### config.mk
export PLATFORM = ihp-sg13g2
export DESIGN_NAME = pon_burst_scheduler
export DESIGN_NICKNAME = d
export VERILOG_FILES = /design/src/rtl/pon_sched_pkg.sv /design/src/rtl/pon_sched_cfg_check.sv /design/src/rtl/pon_burst_scheduler.sv
export SDC_FILE = /design/constraint.sdc
export NUM_CORES = 1
export LEC_CHECK = 0
export BUFFER_PORTS_ARGS = -buffer_cell sg13g2_buf_2
export CORE_MARGIN = 22
export CORE_UTILIZATION = 60
export DETAILED_ROUTE_END_ITERATION = 10
export PLACE_DENSITY_LB_ADDON = 0.25
export SLEW_MARGIN = 40
export SYNTH_ARGS = -nofsm -noshare
export SYNTH_HDL_FRONTEND = slang
export SYNTH_SLANG_ARGS = --single-unit
### constraint.sdc
create_clock -name hb0_gtwiz_userclk_tx_usrclk2_int -period 5.7 [get_ports hb0_gtwiz_userclk_tx_usrclk2_int]
set_input_delay 0.285 -clock hb0_gtwiz_userclk_tx_usrclk2_int [delete_from_list [all_inputs] [get_ports hb0_gtwiz_userclk_tx_usrclk2_int]]
set_output_delay 0.285 -clock hb0_gtwiz_userclk_tx_usrclk2_int [all_outputs]
set_load 0.01 [all_outputs]
### src/rtl/pon_sched_pkg.sv
// Shared types and defaults for the upstream PON burst scheduler.
package pon_sched_pkg;

  typedef enum logic [1:0] {
    ST_IDLE     = 2'b00,
    ST_PREAMBLE = 2'b01,
    ST_PAYLOAD  = 2'b10,
    ST_GAP      = 2'b11
  } sched_state_e;

  localparam int unsigned DEF_MIN_GAP = 2;

endpackage

### src/rtl/pon_sched_cfg_check.sv
// Burst config validity check on the live inputs, plus the per-period shadow copy.
module pon_sched_cfg_check
  import pon_sched_pkg::*;
#(
  parameter int CNT_W   = 32,
  parameter int MIN_GAP = DEF_MIN_GAP
) (
  input  logic             clk,
  input  logic             rst,
  input  logic             sample,
  input  logic [CNT_W-1:0] p_in,
  input  logic [CNT_W-1:0] b_in,
  input  logic [CNT_W-1:0] t_in,
  input  logic             b2b_in,
  output logic             cfg_valid,
  output logic [CNT_W-1:0] p_sh,
  output logic [CNT_W-1:0] b_sh,
  output logic [CNT_W-1:0] t_sh,
  output logic             b2b_sh
);

  // Two guard bits keep P+B+MIN_GAP from wrapping.
  localparam int EW = CNT_W + 2;

  logic [EW-1:0] pb_sum;
  logic [EW-1:0] t_ext;

  assign pb_sum = EW'(p_in) + EW'(b_in);
  assign t_ext  = EW'(t_in);

  always_comb begin
    cfg_valid = 1'b1;
    if (t_in == '0)                                      cfg_valid = 1'b0;
    if (pb_sum > t_ext)                                  cfg_valid = 1'b0;
    if (!b2b_in && (pb_sum + EW'(MIN_GAP) > t_ext))      cfg_valid = 1'b0;
  end

  always_ff @(posedge clk) begin
    if (rst) begin
      p_sh   <= '0;
      b_sh   <= '0;
      t_sh   <= '0;
      b2b_sh <= 1'b0;
    end else if (sample) begin
      p_sh   <= p_in;
      b_sh   <= b_in;
      t_sh   <= t_in;
      b2b_sh <= b2b_in;
    end
  end

endmodule

### src/rtl/pon_burst_scheduler.sv
// Upstream PON burst sequencer: per-period TX enable, preamble and payload windows.
module pon_burst_scheduler
  import pon_sched_pkg::*;
#(
  parameter int CNT_W   = 32,
  parameter int MIN_GAP = DEF_MIN_GAP,
  parameter int BCNT_W  = 16
) (
  input  logic              hb0_gtwiz_userclk_tx_usrclk2_int,
  input  logic              sys_reset,
  input  logic              enable,
  input  logic [CNT_W-1:0]  preamble_length,
  input  logic [CNT_W-1:0]  burst_length,
  input  logic [CNT_W-1:0]  burst_period,
  input  logic              b2b_enable,
  input  logic              data_valid,
  output logic              tx_enable,
  output logic              preamble_active,
  output logic              data_req,
  output logic              burst_start,
  output logic              burst_end,
  output logic              underrun,
  output logic              config_error,
  output logic [BCNT_W-1:0] burst_count,
  output logic [1:0]        state
);

  localparam int EW = CNT_W + 2;

  sched_state_e     st_q, st_d;
  logic [CNT_W-1:0] pc_q;
  logic [CNT_W-1:0] p_sh, b_sh, t_sh;
  logic             b2b_sh;
  logic             cfg_valid;
  logic             period_end, boundary, sample;
  logic [EW-1:0]    pc_nxt, pb_end_sh;

  assign pc_nxt     = EW'(pc_q) + EW'(1);
  assign pb_end_sh  = EW'(p_sh) + EW'(b_sh);
  assign period_end = (st_q != ST_IDLE) && (pc_q == t_sh - CNT_W'(1));
  // Period start: idle with a run request, or the last cycle of any period.
  assign boundary   = (st_q == ST_IDLE) || period_end;
  assign sample     = boundary && enable;

  pon_sched_cfg_check #(.CNT_W(CNT_W), .MIN_GAP(MIN_GAP)) u_cfg (
    .clk       (hb0_gtwiz_userclk_tx_usrclk2_int),
    .rst       (sys_reset),
    .sample    (sample),
    .p_in      (preamble_length),
    .b_in      (burst_length),
    .t_in      (burst_period),
    .b2b_in    (b2b_enable),
    .cfg_valid (cfg_valid),
    .p_sh      (p_sh),
    .b_sh      (b_sh),
    .t_sh      (t_sh),
    .b2b_sh    (b2b_sh)
  );

  always_ff @(posedge hb0_gtwiz_userclk_tx_usrclk2_int) begin
    if (sys_reset) st_q <= ST_IDLE;
    else           st_q <= st_d;
  end

  // Entry decisions use the live config, which is captured this same cycle.
  always_comb begin
    st_d = st_q;
    if (boundary) begin
      if (enable && cfg_valid) begin
        if (burst_length == '0)         st_d = ST_GAP;
        else if (preamble_length == '0) st_d = ST_PAYLOAD;
        else                            st_d = ST_PREAMBLE;
      end else begin
        st_d = ST_IDLE;
      end
    end else begin
      case (st_q)
        ST_PREAMBLE: if (pc_nxt == EW'(p_sh)) st_d = ST_PAYLOAD;
        ST_PAYLOAD:  if (pc_nxt == pb_end_sh) st_d = ST_GAP;
        default:     ;
      endcase
    end
  end

  always_comb begin
    tx_enable       = 1'b0;
    preamble_active = 1'b0;
    data_req        = 1'b0;
    burst_start     = 1'b0;
    burst_end       = 1'b0;
    case (st_q)
      ST_PREAMBLE: begin
        tx_enable       = 1'b1;
        preamble_active = 1'b1;
        burst_start     = (pc_q == '0);
      end
      ST_PAYLOAD: begin
        tx_enable   = 1'b1;
        data_req    = 1'b1;
        burst_start = (pc_q == '0);
        burst_end   = (pc_nxt == pb_end_sh);
      end
      ST_GAP:  tx_enable = b2b_sh && (b_sh != '0);
      default: ;
    endcase
  end

  always_ff @(posedge hb0_gtwiz_userclk_tx_usrclk2_int) begin
    if (sys_reset) begin
      pc_q         <= '0;
      config_error <= 1'b0;
      burst_count  <= '0;
      underrun     <= 1'b0;
    end else begin
      pc_q <= boundary ? '0 : pc_q + CNT_W'(1);
      if (sample)                  config_error <= !cfg_valid;
      if (burst_end)               burst_count  <= burst_count + BCNT_W'(1);
      if (data_req && !data_valid) underrun     <= 1'b1;
    end
  end

  assign state = st_q;

endmodule

[Yosys cells after proc, flatten, opt, wreduce, memory -nomap -nowiden]
Cells that the tools add are included.
Word-level totals
  input port bits: 101
  output and inout bits: 25
  logic and storage cells: 62
  bits in registers: 149
Cells by class
  eq/ne operators: 8
  order comparisons: 2
  reductions and logical operators: 21
  multiplexer cells: 15
  add/sub/neg operators: 7
Operators by type and width (number)
  $logic_not 32->1: 4
  $gt 34x32->1: 2
  $add 32x32->33: 2
  $add 34x2->34 const B: 1
  $add 32x1->33 const B: 1
  $eq 33x32->1: 1
  $eq 33x33->1: 1
  $add 32x1->32 const B: 1
  $eq 32x32->1: 1
  $reduce_bool 32->1: 1
  $sub 32x1->32 const B: 1
  $add 16x1->16 const B: 1
  $mux 2: 6
  $mux 1: 7
  $logic_and 1x1->1: 6
  $ne 3x3->1 const B: 2
  $eq 2x2->1 const B: 2
  $pmux 2 s2: 1
  $reduce_or 2->1: 2
  $logic_not 1->1: 3
  $reduce_and 3->1: 1
  $reduce_bool 3->1: 1
  $eq 2x1->1 const B: 1
  $logic_not 2->1: 1
  other kinds (3): 3

[Longest topological paths before layout]
Gate-level depths: netlist of run 1.
  word-level depth: 8
  mapped depth: 31
  mapped depth without buffers: 20

[Modules after synthesis]
From an unflattened synthesis of run 1, not the netlist that was laid out.
Unflattened totals
  cells, all modules: 2766
  area, all modules: 33655.6 um^2
Modules (own cells, without submodules)
  pon_sched_cfg_check: times used 1, area an instance 17963.5 um^2, cells each 1470, sequential area each 4751.9 um^2
  pon_burst_scheduler: times used 1, area an instance 15692.1 um^2, cells each 1296, sequential area each 2547.4 um^2

[Worst setup path before layout of run 1]
OpenSTA, ideal clock, no wires.
  path kind: input to register
  from: input port preamble_length[0]
  to: register st_q[1] (netlist: state[1])
  cell stages on the path: 27
  path slack: 2.279 ns
  library setup time: 0.124 ns
  data required time: 5.576 ns
  buffers on the path: 7
  data arrival time: 3.297 ns
  cells stage by stage: buf_16 > a22oi_1 > buf_4 > nor4_2 > o21ai_1 > xnor2_1 > or4_1 > buf_4 > nor3_1 > and2_1 > and4_1 > buf_2 > and4_1 > nand4_1 > buf_1 > or3_1 > buf_2 > nor2b_1 > a21oi_1 > o21ai_1 > and2_1 > buf_4 > o21ai_1 > nand4_1 > a221oi_1 > nand2_1 > a21oi_2
On the way
  longest elaborated chain between the ends: 8
  elaborated cells on any way between the ends: 13
  classes of those cells: add/sub: 2; order compare: 2; mux: 6; reduce/logical: 3
Ends and longest elaborated chain
  from (decl): RTL line pon_burst_scheduler.sv:12  | input logic [CNT_W-1:0] preamble_length,
  $add 32x32->33: RTL line pon_sched_cfg_check.sv:28  | assign pb_sum = EW'(p_in) + EW'(b_in);
  $add 34x2->34: RTL line pon_sched_cfg_check.sv:35  | if (!b2b_in && (pb_sum + EW'(MIN_GAP) > t_ext)) cfg_valid = 1'b0;
  $gt 34x32->1: RTL line pon_sched_cfg_check.sv:35
  $logic_and 1x1->1: RTL line pon_sched_cfg_check.sv:35
  $mux 1: RTL line pon_sched_cfg_check.sv:35
  $logic_and 1x1->1: RTL line pon_burst_scheduler.sv:69  | if (enable && cfg_valid) begin
  $mux 2 (*): RTL line pon_burst_scheduler.sv:69
  $mux 2 (*): RTL line pon_burst_scheduler.sv:68  | if (boundary) begin
  to (signal assigned): RTL line pon_burst_scheduler.sv:62  | else st_q <= st_d;
  to (decl): RTL line pon_burst_scheduler.sv:30  | sched_state_e st_q, st_d;
Every way passes the cells marked *; elsewhere a longest branch is shown, timed or not.
A chain may end at the register's enable or synchronous reset.

[Final worst setup path of run 1]
  from: register pc_q[1]
  to: register burst_count[12]
On the way
  longest elaborated chain between the ends: 3
Ends and longest elaborated chain
  from (decl): RTL line pon_burst_scheduler.sv:31  | logic [CNT_W-1:0] pc_q;
  from (signal assigned): RTL line pon_burst_scheduler.sv:115  | pc_q <= boundary ? '0 : pc_q + CNT_W'(1);
  $add 32x1->33: RTL line pon_burst_scheduler.sv:38  | assign pc_nxt = EW'(pc_q) + EW'(1);
  $eq 33x33->1: RTL line pon_burst_scheduler.sv:101  | burst_end = (pc_nxt == pb_end_sh);
  $mux 1: RTL line pon_burst_scheduler.sv:91  | case (st_q)
  to (signal assigned): RTL line pon_burst_scheduler.sv:117  | if (burst_end) burst_count <= burst_count + BCNT_W'(1);
  to (decl): RTL line pon_burst_scheduler.sv:24  | output logic [BCNT_W-1:0] burst_count,
No other way between the ends.

==> PnR_summary.wiki, run 1 <==
{| class="wikitable"
! Metric !! Value
|-
| Max incr delay on CP || 400 ps
|-
| Source-to-sink clock delay at the later pin of the worst-skew pair || 380 ps
|-
| Most prevalent standard cell on the critical path || sg13g2_nand4_1
|-
| Global router's overall resource usage || 12.6%
|-
| Metal2 layer usage reported by global route || 30.6%
|-
| Number of sinks handled by clock tree synthesis || 149
|-
| Count of cell types in the netlist || 38
|-
| Critical Path, Cell by Cell || nand4_1 > nor4_2 > and3_1 > and2_1 > and4_1 > and4_1 > nand4_1 > and3_1 > or4_1 > nor4_1 > nand4_1 > nor4_1 > nand4_1 > nor4_1 > buf_1 > nand4_1 > xor2_1 > nor2_1
|-
| Hold_buf cts || 0
|-
| Sequential share of the synthesized area || 24.3%
|-
| DP HPWL || 58,600 microns
|-
| Starting density of the core || 60.3%
|-
| Hold WC Path Type || in -> reg
|-
| Number of DRC violations after detailed routing || 0
|-
| Syn-to-layout area delta || 4.89%
|-
| Aggregate routed wire length || 70,600 microns
|-
| Worst Setup Slack post-DPL || 1150 ps
|-
| Total of cells resized after clock tree synthesis || 0
|-
| Final weighted congestion of routability-driven global placement || 0.576
|-
| Post-synthesis register bit count || 149
|-
| Sum of negative setup slack || 0 ps
|-
| Number of antenna diodes || 0
|-
| Detailed-route vias per instance || 6.64
|-
| Data required time of the critical path || 5950 ps
|-
| Die X || 268 microns
|-
| Max-Cap Viols || 0
|-
| Root buffer cell || sg13g2_buf_8
|-
| Final worst-path setup slack || 1240 ps
|-
| DRC violation total after the first TritonRoute iteration || 1,323
|-
| Number of fill cells || 2,705
|-
| Number of rows created at floorplan || 59
|-
| Clock Skew || 16.9 ps
|-
| Post-route design area || 31,500 sq um
|-
| Synthesis warning total || 1
|-
| Number of buffers and inverters on the critical path || 1
|-
| Setup violations, final || 0
|-
| Via count || 17,100
|-
| Commonest register cell after synthesis || sg13g2_dfrbpq_1
|-
| Vertical extent of the die || 268 microns
|-
| Number of failing hold endpoints at the final stage || 0
|-
| Period Utilization, post-route || 78.2%
|-
| Post-route antenna net violation count || 0
|-
| RSZ-0062 raised after global routing || no
|-
| Metal3 usage || 19.6%
|-
| Critical path's top delay family || simple AND/OR/NAND/NOR gates
|-
| Highest clock rate || 224 MHz
|-
| Share of the synthesized netlist area taken by xor and xnor gates || 13.0%
|-
| # Post-CTS Setup Buffers || 0
|-
| Least-Margin Pin Slew || 469 ps
|-
| Synthesized area per cell || 12.0 sq um
|-
| Maximum number of pins on one net before global-route repair || 17
|-
| Wire per inst || 27.4 microns
|-
| Outcome || finished with violations
|-
| Worst slew margin relative to its limit || 81.3%
|-
| Commonest cells after routing, fill and taps aside || sg13g2_nand2_1 (337), sg13g2_a21oi_1 (225), sg13g2_nor2_1 (196)
|-
| Gate count of the mapped netlist || 2,499
|-
| Worst Setup Path Type || reg -> reg
|-
| Area of the core region || 49,900 sq um
|-
| Clock period minus worst slack || 4460 ps
|-
| Wire length of the first global-routing pass || 108,000 microns
|-
| Clock input transition at the sequential cells of the worst setup and hold paths || 30 ps
|-
| Total chip power || 3.59 mW
|-
| Global-route layer with the greatest usage || Metal2
|-
| Top-level I/O count || 126
|-
| Mux share of post-synthesis cell area || 0.972%
|-
| Area fraction in and, or, nand and nor cells after synthesis || 32.5%
|-
| Most frequent standard cell in the layout excluding fill and tap cells || sg13g2_nand2_1
|-
| Number of max-slew violations in the final report || 0
|-
| Areal power density over the cells || 114 nW/um^2
|-
| Final #Nets || 2,672
|-
| I/O Buffers || 125
|-
| Main combinational cell family by area after synthesis || simple AND/OR/NAND/NOR gates
|-
| Cell with the largest stage delay on the worst path || sg13g2_nor4_1
|-
| Router iterations before antenna repair || 5
|-
| Num CTS Buffers || 49
|-
| Startpoint type of the worst setup path || register
|-
| Failing checks || max-fanout violations
|-
| Number of antenna violations at the first check in global routing || 0
|-
| Post-Synthesis Cell Area || 30,100 sq um
|-
| Post-detailed-placement cell area || 30,000 sq um
|-
| Static Leak || 1280 nW
|-
| Number of global-route vias before repair || 16,000
|-
| Number of tapcells || 0
|-
| Compound-Gate Fraction of Synth Area || 17.3%
|-
| Element type at the critical path end || register
|-
| Max H-tree Level || 5
|-
| Clock tree from TritonCTS || done
|-
| Number of max-fanout violations in the final report || 1
|-
| Critical path arrival || 4700 ps
|-
| Number of buffers on the longest clock path || 3
|-
| Total die area || 71,700 sq um
|-
| Global routing usage on Metal4 || 1.71%
|-
| Total gr overflow || 0
|-
| Max IR drop VDD || 2.83 mV
|-
| Share of layout cells above drive strength 1 || 7.52%
|-
| Biggest fanout along the worst timing path || 8
|}
==> worst register-to-register path: stages (launching register included) <==
cell and delay [ps]:
sg13g2_dfrbpq_1 320, sg13g2_nand4_1 270, sg13g2_nor4_2 350, sg13g2_and3_1 230, sg13g2_and2_1 170, sg13g2_and4_1 240, sg13g2_and4_1 270, sg13g2_nand4_1 330
sg13g2_and3_1 190, sg13g2_or4_1 200, sg13g2_nor4_1 180, sg13g2_nand4_1 140, sg13g2_nor4_1 230, sg13g2_nand4_1 230, sg13g2_nor4_1 400, sg13g2_buf_1 240
sg13g2_nand4_1 160, sg13g2_xor2_1 120, sg13g2_nor2_1 70
==> path summary, 6_finish.rpt <==
path,startpoint,slack [ps],cells after the start,endpoint
max,pc_q[1],1240,18,burst_count[12]
min,burst_length[3],110,3,u_cfg.b_sh[3]
max reg2reg,pc_q[1],1240,18,burst_count[12]
min reg2reg,underrun,290,2,underrun
==> sequential cells by signal, indices dropped and copies added, names as in the netlist <==
signal and flops:
underrun 1, u_cfg.b2b_sh 1, u_cfg.b_sh 32, pc_q 32, state 2, config_error 1
u_cfg.t_sh 32, u_cfg.p_sh 32, burst_count 16
==> stage by stage <==
| step | util, % | hold WS [ps] | cells |
|---|---|---|---|
| final | 63.2 | 115 | 2580 |
| after global routing | 63.2 | 89.2 | 2580 |
| after CTS | 63.2 | 82.2 | 2580 |
| after detailed placement | 60.1 | 281 | 2520 |
| after global placement | 60.1 | 272 | 2520 |
| after floorplan | - | 279 | 2647 |
==> cells in the mapped netlist, types with 63 or more instances <==
cell type / n / area share [%]
sg13g2_nand2_1: 337 / 8.1
sg13g2_buf_1: 269 / 6.5
sg13g2_a21oi_1: 225 / 6.8
sg13g2_nor2_1: 196 / 4.7
sg13g2_xnor2_1: 191 / 9.2
sg13g2_dfrbpq_1: 149 / 24
sg13g2_o21ai_1: 145 / 4.4
sg13g2_inv_1: 94 / 1.7
sg13g2_nor3_1: 83 / 2.5
sg13g2_xor2_1: 79 / 3.8
sg13g2_nand3_1: 73 / 2.2
sg13g2_and2_1: 68 / 2.1
sg13g2_nor4_1: 66 / 2.4
sg13g2_buf_2: 63 / 1.9
==> per-layer routing <==
| layer | part of all wire [%] | wire [microns] |
|---|---|---|
| Metal5 | 0.098 | 69 |
| Metal4 | 8.5 | 6030 |
| Metal3 | 44 | 30700 |
| Metal2 | 48 | 33800 |
==> final cells by class <==
class / instances / area [sq um] / share of cell area, %
flip-flops and latches: 149 / 7300 / 23.1
tie cells: 149 / 1080 / 3.43
inverters: 94 / 512 / 1.62
clock buffers: 49 / 1500 / 4.77
repair buffers: 230 / 1900 / 6.01
multi-input cells: 1898 / 19200 / 60.8
clock inverters: 11 / 59.9 / 0.190
==> logic make-up (layout without fill, tap and decap cells) <==
logic type             Yosys count  after routing
multiplexers                    15             15
other                            1            149
buffers and inverters          451            384
AO/OA/AOI/OAI                  514            514
AND/OR/NAND/NOR               1099           1099
flip-flops                     149            149
XOR/XNOR                       270            270
==> power breakdown <==
group	total (mW)	internal [mW]	switching, mW
Combinational	0.835	0.316	0.519
Clock	1.22	0.838	0.378
Sequential	1.54	1.48	0.0533
Total	3.59	2.64	0.950
No activity file was read; power rests on OpenSTA's default activity.
==> run 2: changes to the inputs <==
--- a/config.mk
+++ b/config.mk
@@ -5,9 +5,10 @@
 export SDC_FILE = /design/constraint.sdc
 export NUM_CORES = 1
 export LEC_CHECK = 0
+export ABC_AREA = 1
 export BUFFER_PORTS_ARGS = -buffer_cell sg13g2_buf_2
 export CORE_MARGIN = 22
-export CORE_UTILIZATION = 60
+export CORE_UTILIZATION = 57
 export DETAILED_ROUTE_END_ITERATION = 10
 export PLACE_DENSITY_LB_ADDON = 0.25
 export SLEW_MARGIN = 40
==> constraint.sdc (replaced) <==
create_clock -name hb0_gtwiz_userclk_tx_usrclk2_int -period 4.02 [get_ports hb0_gtwiz_userclk_tx_usrclk2_int]
set_input_delay 0.201 -clock hb0_gtwiz_userclk_tx_usrclk2_int [delete_from_list [all_inputs] [get_ports hb0_gtwiz_userclk_tx_usrclk2_int]]
set_output_delay 0.201 -clock hb0_gtwiz_userclk_tx_usrclk2_int [all_outputs]
set_load 0.01 [all_outputs]
==> run 2 against run 1 <==
Against the previous run:
- the flow finishes with violations (max-fanout violations, negative setup slack)
- utilization increased by 5.5 points
- clock skew decreased by 1.1 ps
- setup slack got worse by 1600 ps
- non-clock buffer count increased by 173
- largest cell class unchanged
==> PnR_summary.wiki, run 2 <==
{| class="wikitable"
! Metric !! Value
|-
| Sum of negative setup slack || -11,500 ps (-11,500 ps)
|-
| Placed cells || 2,392 (-5.1%)
|-
| Number of max-fanout violations in the final report || 1 (unchanged)
|-
| Hold EP || u_cfg.p_sh[3]
|-
| Via count || 15,300 (-11%)
|-
| Data required time of the critical path || 3820 ps (-2130 ps)
|-
| Global router's overall resource usage || 11.8% (-0.81 points)
|-
| Areal power density over the cells || 190 nW/um^2 (+67%)
|-
| R2r startpoint || u_cfg.t_sh[0]
|-
| I/O Buffers || 125 (unchanged)
|-
| Total die area || 67,700 sq um (-5.6%)
|-
| Top-level I/O count || 126 (unchanged)
|-
| Synth area leader || sg13g2_dfrbpq_1
|-
| Area of the core region || 46,500 sq um (-6.7%)
|-
| Commonest cells after routing, fill and taps aside || sg13g2_nand2_1 (323), sg13g2_inv_1 (283), sg13g2_buf_1 (198)
|-
| Vertical extent of the die || 260 microns (-2.9%)
|-
| Syn-to-layout area delta || 20.0%
|-
| Element type at the critical path end || primary output
|-
| Critical path arrival || 4140 ps (-560 ps)
|-
| Total gr overflow || 0 (unchanged)
|-
| Number of global-route vias before repair || 14,300 (-11%)
|-
| Clock Skew || 15.8 ps (-1.14 ps)
|-
| Max IR drop VDD || 5.07 mV (+79%)
|-
| Final #Nets || 2,720 (+1.8%)
|-
| Number of rows created at floorplan || 57 (-3.4%)
|-
| Detailed-route vias per instance || 5.83 (-12%)
|-
| Post-layout instance count excluding filler cells || 2,628 (+1.9%)
|-
| Worst-case register-to-register setup slack || -210 ps (-1450 ps)
|-
| Least-Margin Pin Slew || 393 ps (-75.6 ps)
|-
| RSZ-0062 raised after global routing || yes
|-
| Number of buffers on the longest clock path || 3 (unchanged)
|-
| DRC violation total after the first TritonRoute iteration || 1,085 (-18%)
|-
| Sequential share of the synthesized area || 27.4% (+3.1 points)
|-
| Number of antenna violations at the first check in global routing || 0 (unchanged)
|-
| Count of cell types in the netlist || 40 (+5.3%)
|-
| Commonest register cell after synthesis || sg13g2_dfrbpq_1
|-
| Wire per inst || 25.0 microns (-8.7%)
|-
| Router iterations before antenna repair || 4 (-1)
|-
| Most prevalent standard cell on the critical path || sg13g2_nor2_2
|-
| Max-Cap Viols || 0 (unchanged)
|-
| Aggregate routed wire length || 65,700 microns (-7.0%)
|-
| Final core utilization || 68.7% (+5.5 points)
|-
| DP HPWL || 49,900 microns (-15%)
|-
| Number of buffers and inverters on the critical path || 12 (+11)
|-
| Worst flop-to-flop path endpoint || state[0]
|-
| Post-synthesis register bit count || 149 (unchanged)
|-
| Number of DRC violations after detailed routing || 0 (unchanged)
|-
| Final weighted congestion of routability-driven global placement || 0.515 (-11%)
|-
| Clock tree from TritonCTS || done
|-
| Worst slew margin relative to its limit || 84.3% (+3.0 points)
|-
| Wire length of the first global-routing pass || 94,300 microns (-12%)
|-
| Critical path's top delay family || simple AND/OR/NAND/NOR gates
|-
| Synthesis warning total || 1 (unchanged)
|-
| Min-Delay Startpoint || preamble_length[3]
|-
| Outcome || finished with violations
|-
| Post-detailed-placement cell area || 27,300 sq um (-8.8%)
|-
| Final-layout worst hold slack || 25.8 ps (-89.0 ps)
|-
| Number of failing hold endpoints at the final stage || 0 (unchanged)
|-
| Post-Synthesis Cell Area || 26,600 sq um (-11%)
|-
| Total chip power || 6.07 mW (+69%)
|-
| Most frequent standard cell in the layout excluding fill and tap cells || sg13g2_nand2_1
|-
| Clock input transition at the sequential cells of the worst setup and hold paths || 30 ps (about the same)
|-
| Number of antenna diodes || 0 (unchanged)
|-
| Worst Setup Path Type || reg -> out
|-
| Clock period minus worst slack || 4340 ps
|-
| Source-to-sink clock delay at the later pin of the worst-skew pair || 380 ps (about the same)
|-
| Startpoint type of the worst setup path || register
|-
| Most instantiated library cell after synthesis || sg13g2_nand2_1
|-
| Num CTS Buffers || 49 (unchanged)
|-
| Number of tapcells || 0 (unchanged)
|-
| Hold Path Stages || 3 (unchanged)
|-
| Biggest fanout along the worst timing path || 3 (-5)
|-
| Number of sinks handled by clock tree synthesis || 149 (unchanged)
|-
| Static Leak || 1140 nW (-11%)
|-
| Starting density of the core || 57.3% (-3.0 points)
|-
| Maximum number of pins on one net before global-route repair || 17 (unchanged)
|-
| Most numerous cell types in the synthesized netlist || sg13g2_nand2_1 (335), sg13g2_inv_1 (278), sg13g2_nor2_1 (186), sg13g2_xnor2_1 (177), sg13g2_dfrbpq_1 (149)
|-
| Synthesized area per cell || 12.6 sq um (+4.3%)
|-
| Root buffer cell || sg13g2_buf_8
|-
| Number of max-slew violations in the final report || 0 (unchanged)
|-
| Max incr delay on CP || 190 ps (-210 ps)
|-
| Share of layout cells above drive strength 1 || 19.0% (+11 points)
|-
| Setup violations, final || 114 (+114)
|-
| Max H-tree Level || 5 (unchanged)
|-
| Post-route antenna net violation count || 0 (unchanged)
|-
| Register-to-Register Path Depth || 59 (+41)
|-
| Biggest area contributors in the synthesized netlist || sg13g2_dfrbpq_1 (27%), sg13g2_xnor2_1 (9.6%), sg13g2_nand2_1 (9.1%), sg13g2_inv_1 (5.7%), sg13g2_nor2_1 (5.1%)
|-
| Hold WC Path Type || in -> reg
|-
| Period Utilization, post-route || 108%
|-
| Final worst-path setup slack || -321 ps (-1560 ps)
|-
| Failing checks || max-fanout violations, negative setup slack
|-
| Share of the synthesized area in the top cell type || 27.4% (+3.1 points)
|-
| Gate count of the mapped netlist || 2,123 (-15%)
|-
| Worst Setup Slack post-DPL || -292 ps (-1440 ps)
|-
| Highest clock rate || 230 MHz
|-
| Post-route design area || 32,000 sq um (+1.4%)
|-
| Die X || 260 microns (-2.9%)
|-
| Cell with the largest stage delay on the worst path || sg13g2_dfrbpq_2
|}
-- run 2: changes by cell type in the layout (fill, tap and decap cells not counted), moves of 49 or more --
cell | previous run | this run
sg13g2_buf_1 | 105 | 198
sg13g2_nor3_1 | 83 | 21
sg13g2_a21oi_1 | 225 | 105
sg13g2_a21oi_2 | 2 | 57
sg13g2_inv_1 | 105 | 283
sg13g2_nand2_2 | 2 | 51
sg13g2_nor2_2 | 2 | 55
-- run 2: cells by family (layout without fill, tap and decap cells) --
family	Yosys count	count (layout)	synth area share, %
buf+inv	421	778	15.8
simple gates	995	995	32.1
flops	149	149	27.4
other cells	1	149	0.0272
xor+xnor	218	218	11.9
compound gates	339	339	12.8
-- run 2: worst reg2reg max path: cells and delay by family (launching register included) --
kind / cells / stage delay [ps]
XOR/XNOR: 1 / 160
AO/OA/AOI/OAI: 2 / 120
buffers and inverters: 24 / 1190
flip-flops: 1 / 180
AND/OR/NAND/NOR: 32 / 2480
-- run 2: worst max path at each step --
stage,startpoint,endpoint,slack [ps],cells after the start
final,pc_q[1],burst_end,-320,39
after global routing,pc_q[2],burst_end,-650,39
after CTS,pc_q[1],burst_end,-190,38
after detailed placement,u_cfg.t_sh[0],u_cfg.t_sh[20],-290,53
after global placement,u_cfg.t_sh[0],u_cfg.t_sh[20],-60,53
after floorplan,u_cfg.t_sh[1],u_cfg.t_sh[26],30,55
-- run 2: repair_timing --
action                     CTS  global route
hold buffers                 3             0
resized for setup           30           198
hold endpoints to repair     3             0
setup buffers              120            84
pin swaps                   44            94
setup endpoints to repair  149           149
-- run 2: cell type report --
class / count / area (sq um)
multi-input cells: 1552 / 15400
fillers: 2293 / 14600
flip-flops and latches: 149 / 7300
repair buffers: 403 / 4740
inverters: 315 / 1830
clock buffers: 49 / 1500
tie cells: 149 / 1080
clock inverters: 11 / 59.9
-- run 2: layer usage --
metal / routed length (microns) / vias up / track usage (%)
Metal1: - / 7714 / -
Metal2: 32200 / 6875 / 28.9
Metal3: 27900 / 730 / 18.7
Metal4: 5440 / 14 / 0.895
Metal5: 91 / - / 0
-- run 2: power by group --
group	internal [mW]	switching (mW)	total [mW]
logic	0.931	1.06	1.99
clock network	1.19	0.556	1.75
registers	2.24	0.0951	2.34
total	4.36	1.71	6.07
==> run 3: changes to the inputs <==
--- a/config.mk
+++ b/config.mk
@@ -8,10 +8,10 @@
 export ABC_AREA = 1
 export BUFFER_PORTS_ARGS = -buffer_cell sg13g2_buf_2
 export CORE_MARGIN = 22
-export CORE_UTILIZATION = 57
+export CORE_UTILIZATION = 30
 export DETAILED_ROUTE_END_ITERATION = 10
 export PLACE_DENSITY_LB_ADDON = 0.25
-export SLEW_MARGIN = 40
+export SLEW_MARGIN = 20
 export SYNTH_ARGS = -nofsm -noshare
 export SYNTH_HDL_FRONTEND = slang
 export SYNTH_SLANG_ARGS = --single-unit
==> constraint.sdc (replaced) <==
create_clock -name hb0_gtwiz_userclk_tx_usrclk2_int -period 4.53 [get_ports hb0_gtwiz_userclk_tx_usrclk2_int]
set_input_delay 0.2265 -clock hb0_gtwiz_userclk_tx_usrclk2_int [delete_from_list [all_inputs] [get_ports hb0_gtwiz_userclk_tx_usrclk2_int]]
set_output_delay 0.2265 -clock hb0_gtwiz_userclk_tx_usrclk2_int [all_outputs]
set_load 0.01 [all_outputs]
==> run 3 against run 2 <==
Against the previous run:
- the flow finishes with violations (max-fanout violations)
- die area grew 73%
- non-clock buffer count shrank 176
- clock skew shrank 9.5 ps
- routed wire length shrank 2.0%
- worst hold slack gained 83 ps
- clock power grew 23%
- power shrank 8.0%
- final area shrank 6.8%
- register-to-register slack gained 530 ps
- utilization shrank 35 points
- global-route usage shrank 4.7 points
- sequential power shrank 12%
- largest power group is now the clock network
==> PnR_summary.wiki, run 3 (synthesized netlist as in run 2, its figures left out) <==
{| class="wikitable"
! Metric !! Value
|-
| Number of global-route vias before repair || 14,000 (-2.3%)
|-
| Wire per inst || 26.3 microns (+5.1%)
|-
| Number of max-slew violations in the final report || 0 (unchanged)
|-
| Total gr overflow || 0 (unchanged)
|-
| Biggest fanout along the worst timing path || 4 (+1)
|-
| R2r startpoint || pc_q[1]
|-
| Source-to-sink clock delay at the later pin of the worst-skew pair || 290 ps (-90 ps)
|-
| Metal3 usage || 11.8% (-6.8 points)
|-
| Outcome || finished with violations
|-
| Least-Margin Pin Slew || 525 ps (+132 ps)
|-
| Aggregate routed wire length || 64,400 microns (-2.0%)
|-
| Seq pwr share || 37.1% (-1.4 points)
|-
| Post-layout instance count excluding filler cells || 2,452 (-6.7%)
|-
| Max-Cap Viols || 0 (unchanged)
|-
| Data required time of the critical path || 4300 ps (+480 ps)
|-
| Share of layout cells above drive strength 1 || 16.3% (-2.7 points)
|-
| Metal2 layer usage reported by global route || 17.1% (-12 points)
|-
| Final core utilization || 34.0% (-35 points)
|-
| DP HPWL || 54,800 microns (+9.7%)
|-
| Wire length of the first global-routing pass || 96,200 microns (+2.0%)
|-
| Period Utilization, post-route || 94.8%
|-
| Startpoint type of the worst setup path || register
|-
| Die X || 342 microns (+31%)
|-
| Final #Nets || 2,544 (-6.5%)
|-
| Starting density of the core || 30.4% (-27 points)
|-
| RSZ-0062 raised after global routing || yes
|-
| Failing checks || max-fanout violations
|-
| Total die area || 117,000 sq um (+73%)
|-
| Global routing usage on Metal4 || 0.199% (-0.70 points)
|-
| Clock input transition at the sequential cells of the worst setup and hold paths || 20 ps (about the same)
|-
| Top-level I/O count || 126 (unchanged)
|-
| Maximum number of pins on one net before global-route repair || 17 (unchanged)
|-
| Number of DRC violations after detailed routing || 0 (unchanged)
|-
| DRC violation total after the first TritonRoute iteration || 633 (-42%)
|-
| Areal power density over the cells || 187 nW/um^2 (-1.3%)
|-
| Most frequent standard cell in the layout excluding fill and tap cells || sg13g2_nand2_1
|-
| Static Leak || 3740 nW (+230%)
|-
| Root buffer cell || sg13g2_buf_16
|-
| Final worst-path setup slack || 237 ps (+558 ps)
|-
| Sum of negative setup slack || 0 ps (+11,500 ps)
|-
| Number of max-fanout violations in the final report || 1 (unchanged)
|-
| Max incr delay on CP || 190 ps (about the same)
|-
| Vertical extent of the die || 342 microns (+31%)
|-
| Number of rows created at floorplan || 78 (+37%)
|-
| Max IR drop VDD || 6.34 mV (+25%)
|-
| Switching power total || 1.49 mW (-13%)
|-
| Switching power as a share of total power || 26.7% (-1.5 points)
|-
| Internal power || 4.09 mW (-6.1%)
|-
| Worst Setup Slack post-DPL || -34.8 ps (+257 ps)
|-
| Area of the core region || 87,700 sq um (+89%)
|-
| Critical path arrival || 4070 ps (-70 ps)
|-
| Hold Path Stages || 2 (-1)
|-
| Commonest cells after routing, fill and taps aside || sg13g2_nand2_1 (332), sg13g2_inv_1 (283), sg13g2_xnor2_1 (177)
|-
| Worst Setup Path Type || reg -> out
|-
| Number of buffers on the longest clock path || 3 (unchanged)
|-
| Number of tapcells || 0 (unchanged)
|-
| Number of antenna violations at the first check in global routing || 0 (unchanged)
|-
| Hold WC Path Type || in -> reg
|-
| Number of failing hold endpoints at the final stage || 0 (unchanged)
|-
| Worst-case register-to-register setup slack || 320 ps (+530 ps)
|-
| Placed cells || 2,356 (-1.5%)
|-
| Max H-tree Level || 5 (unchanged)
|-
| Number of sinks handled by clock tree synthesis || 149 (unchanged)
|-
| Total chip power || 5.59 mW (-8.0%)
|-
| Number of antenna diodes || 0 (unchanged)
|-
| Highest clock rate || 233 MHz
|-
| Via count || 14,000 (-9.0%)
|-
| Part of the power in combinational logic || 24.4% (-8.4 points)
|-
| Global-route layer with the greatest usage || Metal2
|-
| Global router's overall resource usage || 7.15% (-4.7 points)
|-
| I/O Buffers || 125 (unchanged)
|-
| Min-Delay Startpoint || sys_reset
|-
| Worst slew margin relative to its limit || 79.1% (-5.3 points)
|-
| Hold EP || state[1]
|-
| Most prevalent standard cell on the critical path || sg13g2_nor2_2
|-
| Syn-to-layout area delta || 11.8%
|-
| Part of the power in the clock network || 38.6% (+9.9 points)
|-
| Clock tree from TritonCTS || done
|-
| Detailed-route vias per instance || 5.69 (-2.5%)
|-
| Register-to-Register Path Depth || 42 (-29%)
|-
| Router iterations before antenna repair || 4 (unchanged)
|-
| Clock period minus worst slack || 4290 ps
|-
| Cell with the largest stage delay on the worst path || sg13g2_dfrbpq_2
|-
| Final weighted congestion of routability-driven global placement || 0.506 (-1.7%)
|-
| Post-route antenna net violation count || 0 (unchanged)
|-
| Worst flop-to-flop path endpoint || burst_count[11]
|-
| Setup violations, final || 0 (-100%)
|-
| Element type at the critical path end || primary output
|-
| Clock Skew || 6.25 ps (-9.50 ps)
|-
| Num CTS Buffers || 49 (unchanged)
|}
## run 3: worst max path at each step
stage | from | end | slack (ps) | cells past startpoint
final | pc_q[1] | burst_end | 240 | 37
after global routing | pc_q[1] | burst_end | -100 | 37
after CTS | u_cfg.t_sh[1] | u_cfg.b_sh[13] | 20 | 55
after detailed placement | u_cfg.t_sh[1] | u_cfg.b_sh[13] | -30 | 53
after global placement | u_cfg.t_sh[1] | u_cfg.b_sh[12] | 50 | 51
after floorplan | u_cfg.t_sh[1] | u_cfg.t_sh[26] | 450 | 55
## run 3: layout make-up
class                           count  area, sq um
Clock buffer                       49         2220
Clock inverter                     11         59.9
Fill cell                        5957        57900
Inverter                          315         1830
Multi-Input combinational cell   1552        15200
Sequential cell                   149         7300
Tie cell                          149         1080
Timing Repair Buffer              227         2080
## run 3: critical path: cells and delay by family, from the launching register on
family                    cells  cell delay [ps]
DFF                           1              190
xor gates and xnor gates      3              460
and+or+nand+nor              24             2620
buffers and inverters        10              530
## run 3: routing by layer
| metal | part of all wire [%] | wire length [microns] |
|---|---|---|
| Metal2 | 51 | 33000 |
| Metal3 | 45 | 29200 |
| Metal4 | 3.4 | 2170 |
| Metal5 | 0 | 0 |
## run 3: what timing repair did
item                                    4_1_cts  5_1_grt
setup buffers                                 2       34
endpoints found under the setup margin       40      149
gates resized for setup                       2       26
cloned                                        0        0
pin swaps                                     1       28
hold buffers                                  0        0
## run 3: power by group through the flow
stage          sequential [mW]  clock (mW)  combinational [mW]
4_1_cts                   2.07        2.17                1.35
5_1_grt                   2.08        2.24                1.52
2_1_floorplan             2.05           0                1.16
3_3_place_gp              2.08           0                1.32
3_5_place_dp              2.08           0                1.34
6_report                  2.07        2.16                1.36
## run 3: metrics by stage
step	hold slack, ps	instance area [sq um]
4_1_cts	86.3	29500
2_1_floorplan	286	27700
3_3_place_gp	281	27200
3_5_place_dp	286	27200
6_report	108	29800
5_1_grt	79.3	29800
